### config.mk
export PLATFORM = asap7
export DESIGN_NAME = pipe_hazard_ctrl_flat
export DESIGN_NICKNAME = d
export VERILOG_FILES = /design/src/rtl/pipe_hazard_ctrl_pkg.sv /design/src/rtl/pipe_hazard_ctrl_if.sv /design/src/rtl/pipe_hazard_ctrl_load_use_detect.sv /design/src/rtl/pipe_hazard_ctrl.sv /design/src/flat_wrapper.sv
export SDC_FILE = /design/constraint.sdc
export NUM_CORES = 1
export LEC_CHECK = 0
export ABC_AREA = 1
export BUFFER_PORTS_ARGS = -buffer_cell BUFx4_ASAP7_75t_R
export CAP_MARGIN = 20
export CORE_UTILIZATION = 25
export CORNER = TC
export DETAILED_ROUTE_END_ITERATION = 7
export GPL_ROUTABILITY_DRIVEN = 0
export MAX_ROUTING_LAYER = M5
export PLACE_DENSITY = 0.42
export SLEW_MARGIN = 20
export SYNTH_ARGS = -nofsm -noshare
export SYNTH_HDL_FRONTEND = slang
export SYNTH_SLANG_ARGS = --single-unit
### constraint.sdc
# times in ps, capacitances in fF
create_clock -name clk -period 470 [get_ports clk]
set_clock_uncertainty 15 [all_clocks]
set_input_delay 23.5 -clock clk [delete_from_list [all_inputs] [get_ports clk]]
set_output_delay 23.5 -clock clk [all_outputs]
set_load 2 [all_outputs]
### src/rtl/pipe_hazard_ctrl_pkg.sv
// Shared types and constants for the pipeline hazard controller.
// The control word packs the five hold bits followed by the four bubble bits.
package pipe_ctrl_pkg;

  typedef enum logic [1:0] {RUN, LU_STALL, MEM_WAIT, HALT} state_e;

  localparam logic [4:0]  REG_ZERO = 5'd0;
  localparam logic [31:0] HALT_SVC = 32'd10;

  typedef struct packed {
    logic pc_hold;
    logic ifid_hold;
    logic idex_hold;
    logic exmem_hold;
    logic memwb_hold;
    logic ifid_bub;
    logic idex_bub;
    logic exmem_bub;
    logic memwb_bub;
  } ctrl_t;

  localparam ctrl_t CTRL_FREE  = 9'b00000_0000;
  localparam ctrl_t CTRL_STALL = 9'b11000_0100;
  localparam ctrl_t CTRL_FLUSH = 9'b00000_1100;
  // The memory-wait and halt words are identical: freeze IF..EX and bubble MEM/WB.
  localparam ctrl_t CTRL_MEMW  = 9'b11110_0001;
  localparam ctrl_t CTRL_HALT  = 9'b11110_0001;
  localparam ctrl_t CTRL_RST   = 9'b00000_1111;

  function automatic logic is_halt_svc(input logic [31:0] v0);
    return v0 == HALT_SVC;
  endfunction

endpackage

### src/rtl/pipe_hazard_ctrl_if.sv
// Handshake bundle between the pipeline datapath and the hazard controller.
// The master side is the controller; PERF_CNT_EN adds the performance counters.
interface pipe_hazard_ctrl_if;

  logic [4:0] id_rs_no;
  logic [4:0] id_rt_no;
  logic       id_rs_used;
  logic       id_rt_used;
  logic       ex_MemRead;
  logic [4:0] ex_Rd_no;
  logic       ex_Effective;
  logic       ex_branch_taken;
  logic       mem_req;
  logic       mem_ready;
  logic       wb_Syscall;
  logic       wb_Effective;
  logic       wb_halt;
  logic       resume;

  logic       PC_Enable;
  logic       IFID_Enable;
  logic       IDEX_Enable;
  logic       EXMEM_Enable;
  logic       MEMWB_Enable;
  logic       IFID_rst;
  logic       IDEX_rst;
  logic       EXMEM_rst;
  logic       MEMWB_rst;
  logic       halted;
  logic       mem_err;
`ifdef PERF_CNT_EN
  logic [31:0] stall_cycles;
  logic [31:0] flush_events;
  logic [15:0] halt_count;
`endif

  modport master (
    input  id_rs_no, id_rt_no, id_rs_used, id_rt_used,
    input  ex_MemRead, ex_Rd_no, ex_Effective, ex_branch_taken,
    input  mem_req, mem_ready, wb_Syscall, wb_Effective, wb_halt, resume,
    output PC_Enable, IFID_Enable, IDEX_Enable, EXMEM_Enable, MEMWB_Enable,
    output IFID_rst, IDEX_rst, EXMEM_rst, MEMWB_rst, halted, mem_err
`ifdef PERF_CNT_EN
    , output stall_cycles, flush_events, halt_count
`endif
  );

  modport slave (
    output id_rs_no, id_rt_no, id_rs_used, id_rt_used,
    output ex_MemRead, ex_Rd_no, ex_Effective, ex_branch_taken,
    output mem_req, mem_ready, wb_Syscall, wb_Effective, wb_halt, resume,
    input  PC_Enable, IFID_Enable, IDEX_Enable, EXMEM_Enable, MEMWB_Enable,
    input  IFID_rst, IDEX_rst, EXMEM_rst, MEMWB_rst, halted, mem_err
`ifdef PERF_CNT_EN
    , input stall_cycles, flush_events, halt_count
`endif
  );

endinterface

### src/rtl/pipe_hazard_ctrl_load_use_detect.sv
// Combinational load-use detector: a load in EX whose destination is read by ID.
// Register zero never creates a dependency.
module load_use_detect
  import pipe_ctrl_pkg::*;
(
  input  logic [4:0] id_rs_no,
  input  logic [4:0] id_rt_no,
  input  logic       id_rs_used,
  input  logic       id_rt_used,
  input  logic       ex_MemRead,
  input  logic [4:0] ex_Rd_no,
  input  logic       ex_Effective,
  output logic       hz
);

  logic rs_dep;
  logic rt_dep;

  assign rs_dep = id_rs_used && (id_rs_no == ex_Rd_no);
  assign rt_dep = id_rt_used && (id_rt_no == ex_Rd_no);
  assign hz     = ex_Effective && ex_MemRead && (ex_Rd_no != REG_ZERO) && (rs_dep || rt_dep);

endmodule

### src/rtl/pipe_hazard_ctrl.sv
// Pipeline hazard sequencer: drives hold/bubble controls for PC and the four pipeline registers.
// Define PERF_CNT_EN to add stall/flush/halt performance counters.
module pipe_hazard_ctrl
  import pipe_ctrl_pkg::*;
#(
  parameter int LU_STALL_CYCLES = 1,
  parameter int MEM_TIMEOUT     = 255,
  parameter int CNT_W           = 8
) (
  input  logic              clk,
  input  logic              rst,
  pipe_hazard_ctrl_if.master bus
);

  localparam logic [CNT_W-1:0] TMO     = CNT_W'(MEM_TIMEOUT);
  localparam logic [CNT_W-1:0] LU_LAST = CNT_W'(LU_STALL_CYCLES - 1);

  state_e           state_r, state_nxt;
  logic [CNT_W-1:0] cnt_r, cnt_nxt;
  logic             mem_err_r, err_set;
  ctrl_t            ctl_run, ctl;
  logic             hz, mw, ht;

  function automatic logic [CNT_W-1:0] sat_inc(input logic [CNT_W-1:0] c);
    return (c == {CNT_W{1'b1}}) ? c : c + 1'b1;
  endfunction

  load_use_detect u_lud (
    .id_rs_no     (bus.id_rs_no),
    .id_rt_no     (bus.id_rt_no),
    .id_rs_used   (bus.id_rs_used),
    .id_rt_used   (bus.id_rt_used),
    .ex_MemRead   (bus.ex_MemRead),
    .ex_Rd_no     (bus.ex_Rd_no),
    .ex_Effective (bus.ex_Effective),
    .hz           (hz)
  );

  assign mw = bus.mem_req && !bus.mem_ready;
  assign ht = bus.wb_Effective && bus.wb_Syscall && bus.wb_halt;

  always_comb begin
    ctl_run   = CTRL_FREE;
    state_nxt = state_r;
    cnt_nxt   = cnt_r;
    err_set   = 1'b0;
    case (state_r)
      RUN, LU_STALL, MEM_WAIT: begin
        if (ht) begin
          ctl_run   = CTRL_HALT;
          state_nxt = HALT;
          cnt_nxt   = '0;
        end else if (mw) begin
          ctl_run = CTRL_MEMW;
          if (state_r != MEM_WAIT) begin
            cnt_nxt   = CNT_W'(1);
            state_nxt = MEM_WAIT;
          end else begin
            cnt_nxt = sat_inc(cnt_r);
            if (cnt_nxt == TMO) begin
              err_set   = 1'b1;
              state_nxt = HALT;
            end
          end
        end else if (state_r == MEM_WAIT) begin
          state_nxt = RUN;
          cnt_nxt   = '0;
        end else if (state_r == LU_STALL) begin
          ctl_run = CTRL_STALL;
          if (cnt_r == LU_LAST) begin
            state_nxt = RUN;
            cnt_nxt   = '0;
          end else begin
            cnt_nxt = sat_inc(cnt_r);
          end
        end else if (bus.ex_branch_taken) begin
          // The ID instruction is squashed, so any load-use hit on it is moot.
          ctl_run = CTRL_FLUSH;
        end else if (hz) begin
          ctl_run = CTRL_STALL;
          if (LU_STALL_CYCLES > 1) begin
            cnt_nxt   = CNT_W'(1);
            state_nxt = LU_STALL;
          end
        end
      end
      default: begin
        ctl_run = CTRL_HALT;
        if (bus.resume) begin
          state_nxt = RUN;
          cnt_nxt   = '0;
        end
      end
    endcase
  end

  // While reset is held the whole pipeline is flushed, independent of the clock.
  assign ctl = rst ? ctl_run : CTRL_RST;

  always_ff @(posedge clk or negedge rst) begin
    if (!rst) begin
      state_r   <= RUN;
      cnt_r     <= '0;
      mem_err_r <= 1'b0;
    end else begin
      state_r <= state_nxt;
      cnt_r   <= cnt_nxt;
      if (err_set) mem_err_r <= 1'b1;
    end
  end

  assign bus.PC_Enable    = ctl.pc_hold;
  assign bus.IFID_Enable  = ctl.ifid_hold;
  assign bus.IDEX_Enable  = ctl.idex_hold;
  assign bus.EXMEM_Enable = ctl.exmem_hold;
  assign bus.MEMWB_Enable = ctl.memwb_hold;
  assign bus.IFID_rst     = ctl.ifid_bub;
  assign bus.IDEX_rst     = ctl.idex_bub;
  assign bus.EXMEM_rst    = ctl.exmem_bub;
  assign bus.MEMWB_rst    = ctl.memwb_bub;
  assign bus.halted       = (state_r == HALT);
  assign bus.mem_err      = mem_err_r;

`ifdef PERF_CNT_EN
  logic [31:0] stall_cycles_r;
  logic [31:0] flush_events_r;
  logic [15:0] halt_count_r;
  logic        flush;

  assign flush = (state_r == RUN) && (ctl_run == CTRL_FLUSH);

  always_ff @(posedge clk or negedge rst) begin
    if (!rst) begin
      stall_cycles_r <= '0;
      flush_events_r <= '0;
      halt_count_r   <= '0;
    end else begin
      if (ctl_run.pc_hold && (state_r != HALT)) stall_cycles_r <= stall_cycles_r + 32'd1;
      if (flush) flush_events_r <= flush_events_r + 32'd1;
      if ((state_nxt == HALT) && (state_r != HALT)) halt_count_r <= halt_count_r + 16'd1;
    end
  end

  assign bus.stall_cycles = stall_cycles_r;
  assign bus.flush_events = flush_events_r;
  assign bus.halt_count   = halt_count_r;
`endif

endmodule

### src/flat_wrapper.sv
// flat-port wrapper written by rule: the top's interface ports become plain ports
module pipe_hazard_ctrl_flat import pipe_ctrl_pkg::*;
#(
  parameter int LU_STALL_CYCLES = 1,
  parameter int MEM_TIMEOUT     = 255,
  parameter int CNT_W           = 8
)
  (clk, rst, bus_id_rs_no, bus_id_rt_no, bus_id_rs_used, bus_id_rt_used, bus_ex_MemRead, bus_ex_Rd_no, bus_ex_Effective, bus_ex_branch_taken, bus_mem_req, bus_mem_ready, bus_wb_Syscall, bus_wb_Effective, bus_wb_halt, bus_resume, bus_PC_Enable, bus_IFID_Enable, bus_IDEX_Enable, bus_EXMEM_Enable, bus_MEMWB_Enable, bus_IFID_rst, bus_IDEX_rst, bus_EXMEM_rst, bus_MEMWB_rst, bus_halted, bus_mem_err);
  pipe_hazard_ctrl_if bus_i ();
  input  logic clk;
  input  logic rst;
  input wire logic [$bits(bus_i.id_rs_no)-1:0] bus_id_rs_no;
  input wire logic [$bits(bus_i.id_rt_no)-1:0] bus_id_rt_no;
  input wire logic [$bits(bus_i.id_rs_used)-1:0] bus_id_rs_used;
  input wire logic [$bits(bus_i.id_rt_used)-1:0] bus_id_rt_used;
  input wire logic [$bits(bus_i.ex_MemRead)-1:0] bus_ex_MemRead;
  input wire logic [$bits(bus_i.ex_Rd_no)-1:0] bus_ex_Rd_no;
  input wire logic [$bits(bus_i.ex_Effective)-1:0] bus_ex_Effective;
  input wire logic [$bits(bus_i.ex_branch_taken)-1:0] bus_ex_branch_taken;
  input wire logic [$bits(bus_i.mem_req)-1:0] bus_mem_req;
  input wire logic [$bits(bus_i.mem_ready)-1:0] bus_mem_ready;
  input wire logic [$bits(bus_i.wb_Syscall)-1:0] bus_wb_Syscall;
  input wire logic [$bits(bus_i.wb_Effective)-1:0] bus_wb_Effective;
  input wire logic [$bits(bus_i.wb_halt)-1:0] bus_wb_halt;
  input wire logic [$bits(bus_i.resume)-1:0] bus_resume;
  output wire logic [$bits(bus_i.PC_Enable)-1:0] bus_PC_Enable;
  output wire logic [$bits(bus_i.IFID_Enable)-1:0] bus_IFID_Enable;
  output wire logic [$bits(bus_i.IDEX_Enable)-1:0] bus_IDEX_Enable;
  output wire logic [$bits(bus_i.EXMEM_Enable)-1:0] bus_EXMEM_Enable;
  output wire logic [$bits(bus_i.MEMWB_Enable)-1:0] bus_MEMWB_Enable;
  output wire logic [$bits(bus_i.IFID_rst)-1:0] bus_IFID_rst;
  output wire logic [$bits(bus_i.IDEX_rst)-1:0] bus_IDEX_rst;
  output wire logic [$bits(bus_i.EXMEM_rst)-1:0] bus_EXMEM_rst;
  output wire logic [$bits(bus_i.MEMWB_rst)-1:0] bus_MEMWB_rst;
  output wire logic [$bits(bus_i.halted)-1:0] bus_halted;
  output wire logic [$bits(bus_i.mem_err)-1:0] bus_mem_err;
  assign bus_i.id_rs_no = bus_id_rs_no;
  assign bus_i.id_rt_no = bus_id_rt_no;
  assign bus_i.id_rs_used = bus_id_rs_used;
  assign bus_i.id_rt_used = bus_id_rt_used;
  assign bus_i.ex_MemRead = bus_ex_MemRead;
  assign bus_i.ex_Rd_no = bus_ex_Rd_no;
  assign bus_i.ex_Effective = bus_ex_Effective;
  assign bus_i.ex_branch_taken = bus_ex_branch_taken;
  assign bus_i.mem_req = bus_mem_req;
  assign bus_i.mem_ready = bus_mem_ready;
  assign bus_i.wb_Syscall = bus_wb_Syscall;
  assign bus_i.wb_Effective = bus_wb_Effective;
  assign bus_i.wb_halt = bus_wb_halt;
  assign bus_i.resume = bus_resume;
  assign bus_PC_Enable = bus_i.PC_Enable;
  assign bus_IFID_Enable = bus_i.IFID_Enable;
  assign bus_IDEX_Enable = bus_i.IDEX_Enable;
  assign bus_EXMEM_Enable = bus_i.EXMEM_Enable;
  assign bus_MEMWB_Enable = bus_i.MEMWB_Enable;
  assign bus_IFID_rst = bus_i.IFID_rst;
  assign bus_IDEX_rst = bus_i.IDEX_rst;
  assign bus_EXMEM_rst = bus_i.EXMEM_rst;
  assign bus_MEMWB_rst = bus_i.MEMWB_rst;
  assign bus_halted = bus_i.halted;
  assign bus_mem_err = bus_i.mem_err;
  pipe_hazard_ctrl #(.LU_STALL_CYCLES(LU_STALL_CYCLES), .MEM_TIMEOUT(MEM_TIMEOUT), .CNT_W(CNT_W)) u_core (.clk(clk), .rst(rst), .bus(bus_i));
endmodule
==> summary.txt, run 1 <==
Status
  • Status: completed

Pwr
  • Sw Share: 53.0%
  • Pwr dens: 6780 mW/mm^2
  • Sw power: 88.3 uW
  • P_int: around 78 uW
  • Combinational Power Share: 66.6%
  • Flop pwr share: 22.4%
  • Total Power: around 170 uW
  • Leakage power: 18.2 nW
  • Clock network fraction of design power: 11.0%
  • Worst vdd ir: approximately 0.0012 V

CTS
  • Clk slew on worst S/H paths: 22 ps
  • CTS HTree Levels: 1
  • Clock Sinks: 11
  • Post CTS Setup Buffer Count: 0
  • Root Buffer: BUFx2
  • TritonCTS clock tree: done
  • Clock Path Buffers: 2
  • Num CTS Buffers: 3
  • Clock Latency Late Sink: 41 ps

Job
  • Max Cap Viol: 0

Timing
  • Max frequency: between 3 and 4 GHz
  • Final hold violation count: 0
  • Slew Limit Fails: 0
  • Worst slew margin relative to its limit: 73.6%
  • Crit path time final: roughly 310 ps
  • Slew @ Worst Pin: between 80 and 90 ps
  • Endpoints failing setup: 0
  • Tcrit/Tclk final: 66.9%
  • Setup_tns: 0 ps
  • RSZ-0062 raised after global routing: no

Floorplanning
  • Die footprint: roughly 110 um^2
  • CORE AREA: 71.4 um^2
  • Rows: 31
  • Initial Utilization: around 26%
  • Die X: 10.6 um
  • Boundary Pins: 39
  • Die height: between 10 and 15 um

Route
  • Wire per inst: 1.54 um
  • Routed WL: 405 um
  • Initial detailed-routing violation count: 34
  • DRC violations left: 0
  • First drt pass iteration count: 4
  • Final ANT Viol Nets: 0
  • Routed via count: 1,448
  • Via density: 5.51

Global routing
  • Number of global-route vias before repair: 1,502
  • First-pass GRT wire length: between 600 and 700 um
  • Largest net degree at the start of global routing: 12
  • Global-route usage over all layers: approximately 6.2%
  • Remaining Overflow, GRT: 0

Placement
  • I/O Buffers: 37
  • DP Wirelength: between 300 and 400 um
  • Placed Area: 24.2 um^2

Cells and area
  • Commonest non-fill, non-tap cells in the layout: BUFx4, INVx1, NOR2x1, NAND2x1, OAI21x1
  • Synthesis-to-layout area growth: 32.9%
  • Fill cells: 375
  • Antenna cell count: 0
  • Share of cells above drive strength 1: 39.3%
  • Design area: 24.6 um^2
  • Commonest non-fill, non-tap cell in the layout: BUFx4
  • Utilization after layout: between 30% and 40%
  • # nets final: 230

Critical path
  • Worst flop-to-flop path startpoint: u_core.state_r[0]
  • Worst setup startpoint: u_core.state_r[0]
  • CP Data Arrival Time: 326 ps
  • Critical Path Start Type: flop
  • Most common cell on crit path: INVx2
  • Data required, critical path: about 480 ps
  • Crit-path max cell delay: a little under 90 ps
  • R2R depth: 10
  • Capturing element type of the critical path: flop
  • Top delay family on crit path: simple AND/OR/NAND/NOR gates
  • Flop-to-flop setup slack: 156 ps
  • CP bufs+invs: 3
  • Cell depth of the worst setup path: 10
  • Setup crit end: u_core.state_r[0]
  • FF-to-FF End: u_core.state_r[0]
  • Critical path class: flop to flop
  • Slowest CP cell: DFFASRHQNx1
  • CP cell instances: INVx2 -> NOR2x1 -> INVx2 -> NAND2x1 -> AO21x1 -> NOR2x1 -> NOR2x2 -> INVx2 -> OAI21x1 -> NAND2x2
  • CP max FO: 5

Synth
  • Sequential fraction of the synthesis area: 22.5%
  • Cell Area, Synth: 18.5 um^2
  • Synth cell types: 31
  • Avg Inst Size Synth: roughly 0.12 um^2
  • Number of synthesis warnings: 1
  • Syn Inst Count: ~150
  • Post-synthesis register bit count: 11

Min path
  • Worst hold path class: primary input to asynchronous set/reset pin
==> cell usage after synthesis <==
library cell	number	area share [%]
XOR2x2	3	2.6
BUFx2	3	1.2
OA21x2	2	1.1
INVx2	6	1.9
AND2x4	1	0.79
OAI21x1	13	8.2
OR4x1	2	1.1
NAND2x1	13	6.1
OR3x1	4	1.9
AOI21x1	7	4.4
TIELOx1	1	0.24
AO221x1	1	0.79
BUFx6f	1	0.79
OR2x2	1	0.47
AOI22x1	1	0.79
NOR2x2	6	4.7
AND3x2	1	0.55
AND4x1	1	0.55
AND2x2	2	0.95
DFFASRHQNx1	11	23
NOR3x1	3	2.6
NAND2x2	6	4.7
NAND3x1	3	2.6
INVx5	1	0.55
AO21x1	9	4.3
AND3x1	4	1.9
OAI22x1	6	4.7
XNOR2x2	7	6.1
INVx1	19	4.5
TIEHIx1	1	0.24
NOR2x1	13	6.1
==> power groups by stage <==
stage               Combinational, mW  Sequential, mW  Clock, mW
global placement                0.113          0.0379          0
floorplan                      0.0966          0.0343          0
finish                          0.111          0.0373     0.0184
global route                    0.119          0.0380     0.0201
detailed placement              0.112          0.0380          0
CTS                             0.113          0.0375     0.0191
==> stage by stage <==
step	hold slack, ps	setup slack, ps	std cells
after floorplan	-12.7	175	162
after global placement	14.2	153	257
after detailed placement	14.4	154	257
after CTS	4.84	154	263
after global routing	5.04	139	263
final	4.64	156	263
==> worst min path at each step <==
stage / endpoint / depth (start not counted) / slack, ps / from
final: u_core.cnt_r[4] / 3 / 5 / rst
after CTS: u_core.cnt_r[4] / 3 / 5 / rst
after detailed placement: u_core.cnt_r[6] / 1 / 14 / rst
after global placement: u_core.cnt_r[6] / 1 / 14 / rst
after floorplan: u_core.bus.mem_err / 0 / -13 / rst
after global routing: u_core.cnt_r[4] / 3 / 5 / rst
==> sequential cells by signal, summed over array words and instances, names as in the netlist <==
name and cells:
u_core.cnt_r 8, u_core.state_r 2, u_core.bus.mem_err 1
==> cells by family after synthesis <==
kind of cell,share of synthesized area [%]
XOR/XNOR,8.67
other,0.473
AO/OA/AOI/OAI,24.3
flip-flops,22.5
AND/OR/NAND/NOR,35.1
buffers and inverters,8.90
==> routing by layer <==
layer / up-vias / part of all wire, % / routed length (um) / GRT usage, %
M2: 760 / 37 / 150 / 9.94
M7: - / 0 / 0 / -
M4: 36 / 5.7 / 23 / 1.71
M1: 578 / - / - / -
M5: 0 / 7.9 / 32 / 1.62
M3: 74 / 49 / 199 / 9.79
M6: 0 / 0 / 0 / -
==> worst register-to-register path, stage by stage, from the launching register on <==
cell and delay [ps]:
DFFASRHQNx1 87, INVx2 22, NOR2x1 22, INVx2 16, NAND2x1 12, AO21x1 29, NOR2x1 27, NOR2x2 23
INVx2 17, OAI21x1 15, NAND2x2 15
==> timing repair <==
item	4_1_cts	5_1_grt
gates resized for setup	0	0
hold buffers	2	0
endpoints found under the hold margin	11	0
==> cell type report <==
cell class              count  area, um^2  area share, %
flip-flops and latches     11        4.17           17.0
well taps                  62        1.81           7.35
inverters                  26        1.28           5.22
multi-input cells         109        12.6           51.2
tie cells                  12       0.525           2.13
repair buffers             39        3.92           15.9
clock buffers               4       0.292           1.19
Note: power is estimated with default switching activity, not from simulation.
==> run 2: changes to the inputs <==
--- a/config.mk
+++ b/config.mk
@@ -5,7 +5,7 @@
 export SDC_FILE = /design/constraint.sdc
 export NUM_CORES = 1
 export LEC_CHECK = 0
-export ABC_AREA = 1
+export ABC_AREA = 0
 export BUFFER_PORTS_ARGS = -buffer_cell BUFx4_ASAP7_75t_R
 export CAP_MARGIN = 20
 export CORE_UTILIZATION = 25
==> constraint.sdc (replaced) <==
# times in ps, capacitances in fF
create_clock -name clk -period 320 [get_ports clk]
set_clock_uncertainty 15 [all_clocks]
set_input_delay 16 -clock clk [delete_from_list [all_inputs] [get_ports clk]]
set_output_delay 16 -clock clk [all_outputs]
set_load 2 [all_outputs]
==> summary.txt, run 2 <==
CTS
  • Root Buffer: BUFx2
  • Num CTS Buffers: 3
  • TritonCTS clock tree: done
  • Clk slew on worst S/H paths: 23 ps
  • Clock Path Buffers: 2
  • Clock Latency Late Sink: 41 ps
  • Clock Sinks: 11
  • CTS HTree Levels: 1

Synth
  • Number of synthesis warnings: 1
  • Synth cell types: 30
  • Fraction of registers with async set/reset: 100%
  • Compound-gate portion of the synthesized area: 31.1%
  • Avg Inst Size Synth: 0.120 um^2
  • Sequential fraction of the synthesis area: 26.8%
  • Post-synthesis register bit count: 11
  • Share of the synthesized area in the top cell type: 26.8%
  • Count leader, synth: INVx1
  • Simple-gate portion of the synthesized area: around 25%
  • Cell Area, Synth: 15.5 um^2
  • XOR/XNOR share of the synthesized area: 7.22%
  • Synth top area cells: DFFASRHQNx1, OA21x2, AO21x1
  • Syn Inst Count: 130
  • Adder-Cell Fraction of Synth Area: 0%
  • Top cells by count, synth: INVx1, AO21x1, OA21x2
  • Largest family of logic cells by synthesized area: compound AO/OA/AOI/OAI gates
  • Area leader, netlist: DFFASRHQNx1
  • Top FF cell, synth: DFFASRHQNx1

Route
  • Wire per inst: 1.69 um
  • Final ANT Viol Nets: 0
  • Routed via count: 1,393
  • DRC violations left: 0
  • First drt pass iteration count: 2
  • Via density: 5.62
  • Routed WL: around 420 um
  • Initial detailed-routing violation count: between 50 and 60

Floorplanning
  • Die height: 9.88 um
  • Die footprint: 97.7 um^2
  • CORE AREA: 59.2 um^2
  • Boundary Pins: 39
  • Die X: between 9 and 10 um
  • Initial Utilization: 26.3%
  • Rows: 28

Cells and area
  • Design area: 22.5 um^2
  • Commonest non-fill, non-tap cells in the layout: BUFx4, INVx1, AO21x1, BUFx3, OA21x2
  • Commonest non-fill, non-tap cell in the layout: BUFx4
  • Non-Filler Instances: 248
  • # nets final: 221
  • Register bank with the most flops: u_core.cnt_r
  • Share of cells above drive strength 1: 46.9%
  • Antenna cell count: 0
  • Largest register FFs: 8
  • Synthesis-to-layout area growth: 44.7%
  • Utilization after layout: 38.0%

Timing
  • RSZ-0062 raised after global routing: no
  • Endpoints failing setup: 0
  • Tcrit/Tclk final: 96.0%
  • Final hold violation count: 0
  • Slew @ Worst Pin: 76.1 ps
  • Crit path time final: 307 ps
  • Worst slew margin relative to its limit: 76.2%
  • Fin Hold WS: about 2.4 ps
  • Final setup margin: 12.8 ps
  • Slew Limit Fails: 0
  • Max frequency: 3.26 GHz
  • Setup_tns: 0 ps

Critical path
  • CP cell instances: AND4x1 -> AO222x2 -> OR3x1 -> AO21x1 -> OA21x2 -> OAI22x1
  • Top delay family on crit path: compound AO/OA/AOI/OAI gates
  • Critical Path Start Type: flop
  • Cell depth of the worst setup path: 6
  • CP Data Arrival Time: 315 ps
  • CP max FO: 9
  • Capturing element type of the critical path: flop
  • Data required, critical path: 328 ps
  • Crit-path max cell delay: 75 ps
  • Slowest CP cell: DFFASRHQNx1
  • CP bufs+invs: 0
  • R2R depth: 6
  • Critical path class: flop to flop

Placement
  • Placed Area: 21.9 um^2
  • DP Wirelength: 349 um
  • Pre-CTS setup slack: 1.71 ps
  • I/O Buffers: 37
  • Placed Cells: 240

Global routing
  • Global-route usage over all layers: 7.04%
  • First-pass GRT wire length: ~670 um
  • Number of global-route vias before repair: 1,374
  • Remaining Overflow, GRT: 0
  • Largest net degree at the start of global routing: 12

Pwr
  • Pwr dens: 8760 mW/mm^2
  • Total Power: 197 uW
  • Worst vdd ir: 0.00183 V
  • Leakage power: ~19 nW

Status
  • Status: completed

Job
  • Max Cap Viol: 0

Min path
  • Worst hold path class: primary input to asynchronous set/reset pin
## run 2: changes by cell type in the layout (fill, tap and decap cells not counted), moves of 4 or more
| cell | delta |
|---|---|
| BUFx3 | +15 |
| OA21x2 | +11 |
| OAI21x1 | -10 |
| NAND2x1 | -7 |
| AO21x1 | +6 |
| NAND2x2 | -6 |
| NOR2x2 | -6 |
| INVx2 | -5 |
| NOR2x1 | -5 |
| OAI22x1 | -5 |
| AND4x1 | +4 |
## run 2: layout make-up
class / count / area [um^2]
Clock buffer: 4 / 0.292
Sequential cell: 11 / 4.17
Fill cell: 326 / 36.7
Tie cell: 12 / 0.525
Tap cell: 56 / 1.63
Multi-Input combinational cell: 93 / 9.80
Timing Repair Buffer: 55 / 5.31
Inverter: 17 / 0.758
## run 2: final timing paths
path                                    startpoint            endpoint  slack, ps
worst min register to register  u_core.bus.mem_err  u_core.bus.mem_err         41
worst max register to register     u_core.cnt_r[1]     u_core.cnt_r[4]         13
worst min-delay path                           rst     u_core.cnt_r[4]          2
max in group asynchronous                      rst     u_core.cnt_r[1]        267
min in group clk                        bus_resume   u_core.state_r[1]         14
worst max-delay path               u_core.cnt_r[1]     u_core.cnt_r[4]         13
## run 2: cell families after synthesis
group,count (synthesis)
DFF,11
buffers and inverters,24
AOI/OAI and AO/OA,45
xor gates and xnor gates,7
other,2
and+or+nand+nor,41
## run 2: report_power, final
group	leakage, nW	switching, mW	internal, mW	total, mW
clock	0.273	0.0147	0.0127	0.0273
combinational	16.8	0.0566	0.0693	0.126
sequential	1.69	0.00783	0.0359	0.0438
## run 2: metal layers
layer / GRT usage, % / vias to the layer above / wire (um)
M1: - / 570 / -
M5: 1.85 / 0 / 25
M3: 10.1 / 72 / 183
M4: 1.69 / 28 / 24
M2: 12.8 / 723 / 186
M7: - / - / 0
M6: - / 0 / 0
## run 2: tightest hold or removal path: stages
cell and delay [ps]:
BUFx2 13, BUFx4 26, BUFx2 38
## run 2: what timing repair did
| item | CTS | global route |
|---|---|---|
| hold endpoints to repair | 12 | 0 |
| setup endpoints to repair | 0 | 4 |
| gates resized for setup | 0 | 0 |
| setup buffers | 0 | 1 |
| hold buffers | 3 | 0 |
==> run 3: changes to the inputs <==
--- a/config.mk
+++ b/config.mk
@@ -6,13 +6,14 @@
 export NUM_CORES = 1
 export LEC_CHECK = 0
 export ABC_AREA = 0
+export ABC_CLOCK_PERIOD_IN_PS = 320
 export BUFFER_PORTS_ARGS = -buffer_cell BUFx4_ASAP7_75t_R
 export CAP_MARGIN = 20
+export CORE_MARGIN = 1.2
 export CORE_UTILIZATION = 25
 export CORNER = TC
 export DETAILED_ROUTE_END_ITERATION = 7
 export GPL_ROUTABILITY_DRIVEN = 0
-export MAX_ROUTING_LAYER = M5
 export PLACE_DENSITY = 0.42
 export SLEW_MARGIN = 20
 export SYNTH_ARGS = -nofsm -noshare
==> summary.txt, run 3 (synthesis results as in run 2) <==
Status
  • Status: completed

Route
  • Routed via count: 1,435
  • First drt pass iteration count: 3
  • DRC violations left: 0
  • Via density: 5.81
  • Wire per inst: 1.70 um
  • Routed WL: 420 um
  • Final ANT Viol Nets: 0
  • Initial detailed-routing violation count: 10

Cells and area
  • Non-Filler Instances: 247
  • Antenna cell count: 0
  • Fill cells: 323
  • Share of cells above drive strength 1: 46.6%
  • Utilization after layout: 37.8%
  • Commonest non-fill, non-tap cells in the layout: BUFx4, INVx1, AO21x1
  • Commonest non-fill, non-tap cell in the layout: BUFx4
  • Design area: 22.4 um^2
  • Register bank with the most flops: u_core.cnt_r
  • Largest register FFs: 8
  • # nets final: 220
  • Synthesis-to-layout area growth: 44.1%

Critical path
  • Critical Path Start Type: flop
  • CP max FO: 9
  • CP Data Arrival Time: approximately 320 ps
  • R2R depth: 6
  • Capturing element type of the critical path: flop
  • Critical path class: flop to flop
  • Data required, critical path: 329 ps

Global routing
  • Remaining Overflow, GRT: 0
  • Global-route usage over all layers: approximately 5%
  • First-pass GRT wire length: 677 um
  • Number of global-route vias before repair: 1,393
  • Largest net degree at the start of global routing: 12

Pwr
  • Leakage power: 18.6 nW
  • Worst vdd ir: 0.00214 V
  • Pwr dens: 8810 mW/mm^2

Placement
  • I/O Buffers: 37
  • Pre-CTS setup slack: 2.17 ps
  • Placed Cells: 239
  • Placed Area: 21.8 um^2
  • DP Wirelength: approximately 340 um

Floorplanning
  • Initial Utilization: 26.3%
  • Die X: 10.3 um
  • Rows: 28
  • Die footprint: 106 um^2
  • Die height: 10.3 um
  • CORE AREA: around 59 um^2
  • Boundary Pins: 39

CTS
  • Root Buffer: BUFx2
  • Clk slew on worst S/H paths: 24 ps
  • Clock Latency Late Sink: 42 ps
  • Clock Sinks: 11
  • CTS HTree Levels: 1
  • Clock Path Buffers: 2
  • Num CTS Buffers: 3
  • TritonCTS clock tree: done

Timing
  • Final hold violation count: 0
  • RSZ-0062 raised after global routing: no
  • Worst slew margin relative to its limit: 74.8%
  • Max frequency: 3.23 GHz
  • Crit path time final: 310 ps
  • Final setup margin: 10.0 ps
  • Slew @ Worst Pin: 80.7 ps
  • Setup_tns: 0 ps
  • Endpoints failing setup: 0
  • Slew Limit Fails: 0
  • Tcrit/Tclk final: between 90% and 100%

Min path
  • Worst hold path class: primary input to asynchronous set/reset pin

Job
  • Max Cap Viol: 0
-- run 3: changes by cell type in the layout (fill, tap and decap cells not counted), sizes merged --
| cell | previous run | this run |
|---|---|---|
| BUF | 59 | 58 |
-- run 3: cell type report --
class                           instances  area (um^2)  area share, %
Tap cell                               56         1.63           7.29
Sequential cell                        11         4.17           18.6
Clock buffer                            4        0.292           1.30
Multi-Input combinational cell         93         9.80           43.7
Inverter                               17        0.758           3.39
Tie cell                               12        0.525           2.34
Timing Repair Buffer                   54         5.22           23.3
-- run 3: what timing repair did --
item | 4_1_cts | 5_1_grt
resized for setup | 0 | 0
endpoints found under the hold margin | 12 | 0
setup endpoints to repair | 0 | 3
hold buffers | 3 | 0
setup buffers | 0 | 1
-- run 3: per-stage QoR --
stage / total power, mW / hold WS, ps
2_1_floorplan: 0.141 / -20.2
5_1_grt: 0.206 / 3.08
3_3_place_gp: 0.167 / 8.35
3_5_place_dp: 0.167 / 8.71
4_1_cts: 0.196 / 2.52
6_report: 0.197 / 0.912
-- run 3: per-layer routing --
| layer | track usage (%) | vias to the layer above | wire (um) |
|---|---|---|---|
| M6 | 0 | 0 | 0 |
| M4 | 1.67 | 26 | 28 |
| M3 | 9.24 | 79 | 188 |
| M5 | 1.89 | 0 | 27 |
| M2 | 10.8 | 762 | 176 |
| M1 | - | 568 | - |
| M7 | 0 | - | 0 |
-- run 3: worst max-delay path, cell delays in order (launching register included) --
cell and delay, ps:
DFFASRHQNx1 79, AND4x1 25, AO222x2 40, OR3x1 33, AO21x1 47, OA21x2 38, OAI22x1 13
-- run 3: power breakdown --
group	total, mW	switching (mW)	internal, mW
Sequential	0.0441	0.00816	0.0359
Clock	0.0277	0.0150	0.0127
Combinational	0.125	0.0563	0.0691
Total	0.197	0.0795	0.118
-- run 3: worst paths after layout --
| check | slack (ps) | endpoint | startpoint |
|---|---|---|---|
| setup / recovery | 10 | u_core.cnt_r[4] | u_core.cnt_r[2] |
| hold / removal | 0.9 | u_core.cnt_r[4] | rst |
| setup reg to reg | 10 | u_core.cnt_r[4] | u_core.cnt_r[2] |
| hold reg to reg | 40 | u_core.bus.mem_err | u_core.bus.mem_err |
| max in group asynchronous | 269 | u_core.cnt_r[0] | rst |
| min in group clk | 12 | u_core.state_r[1] | bus_resume |
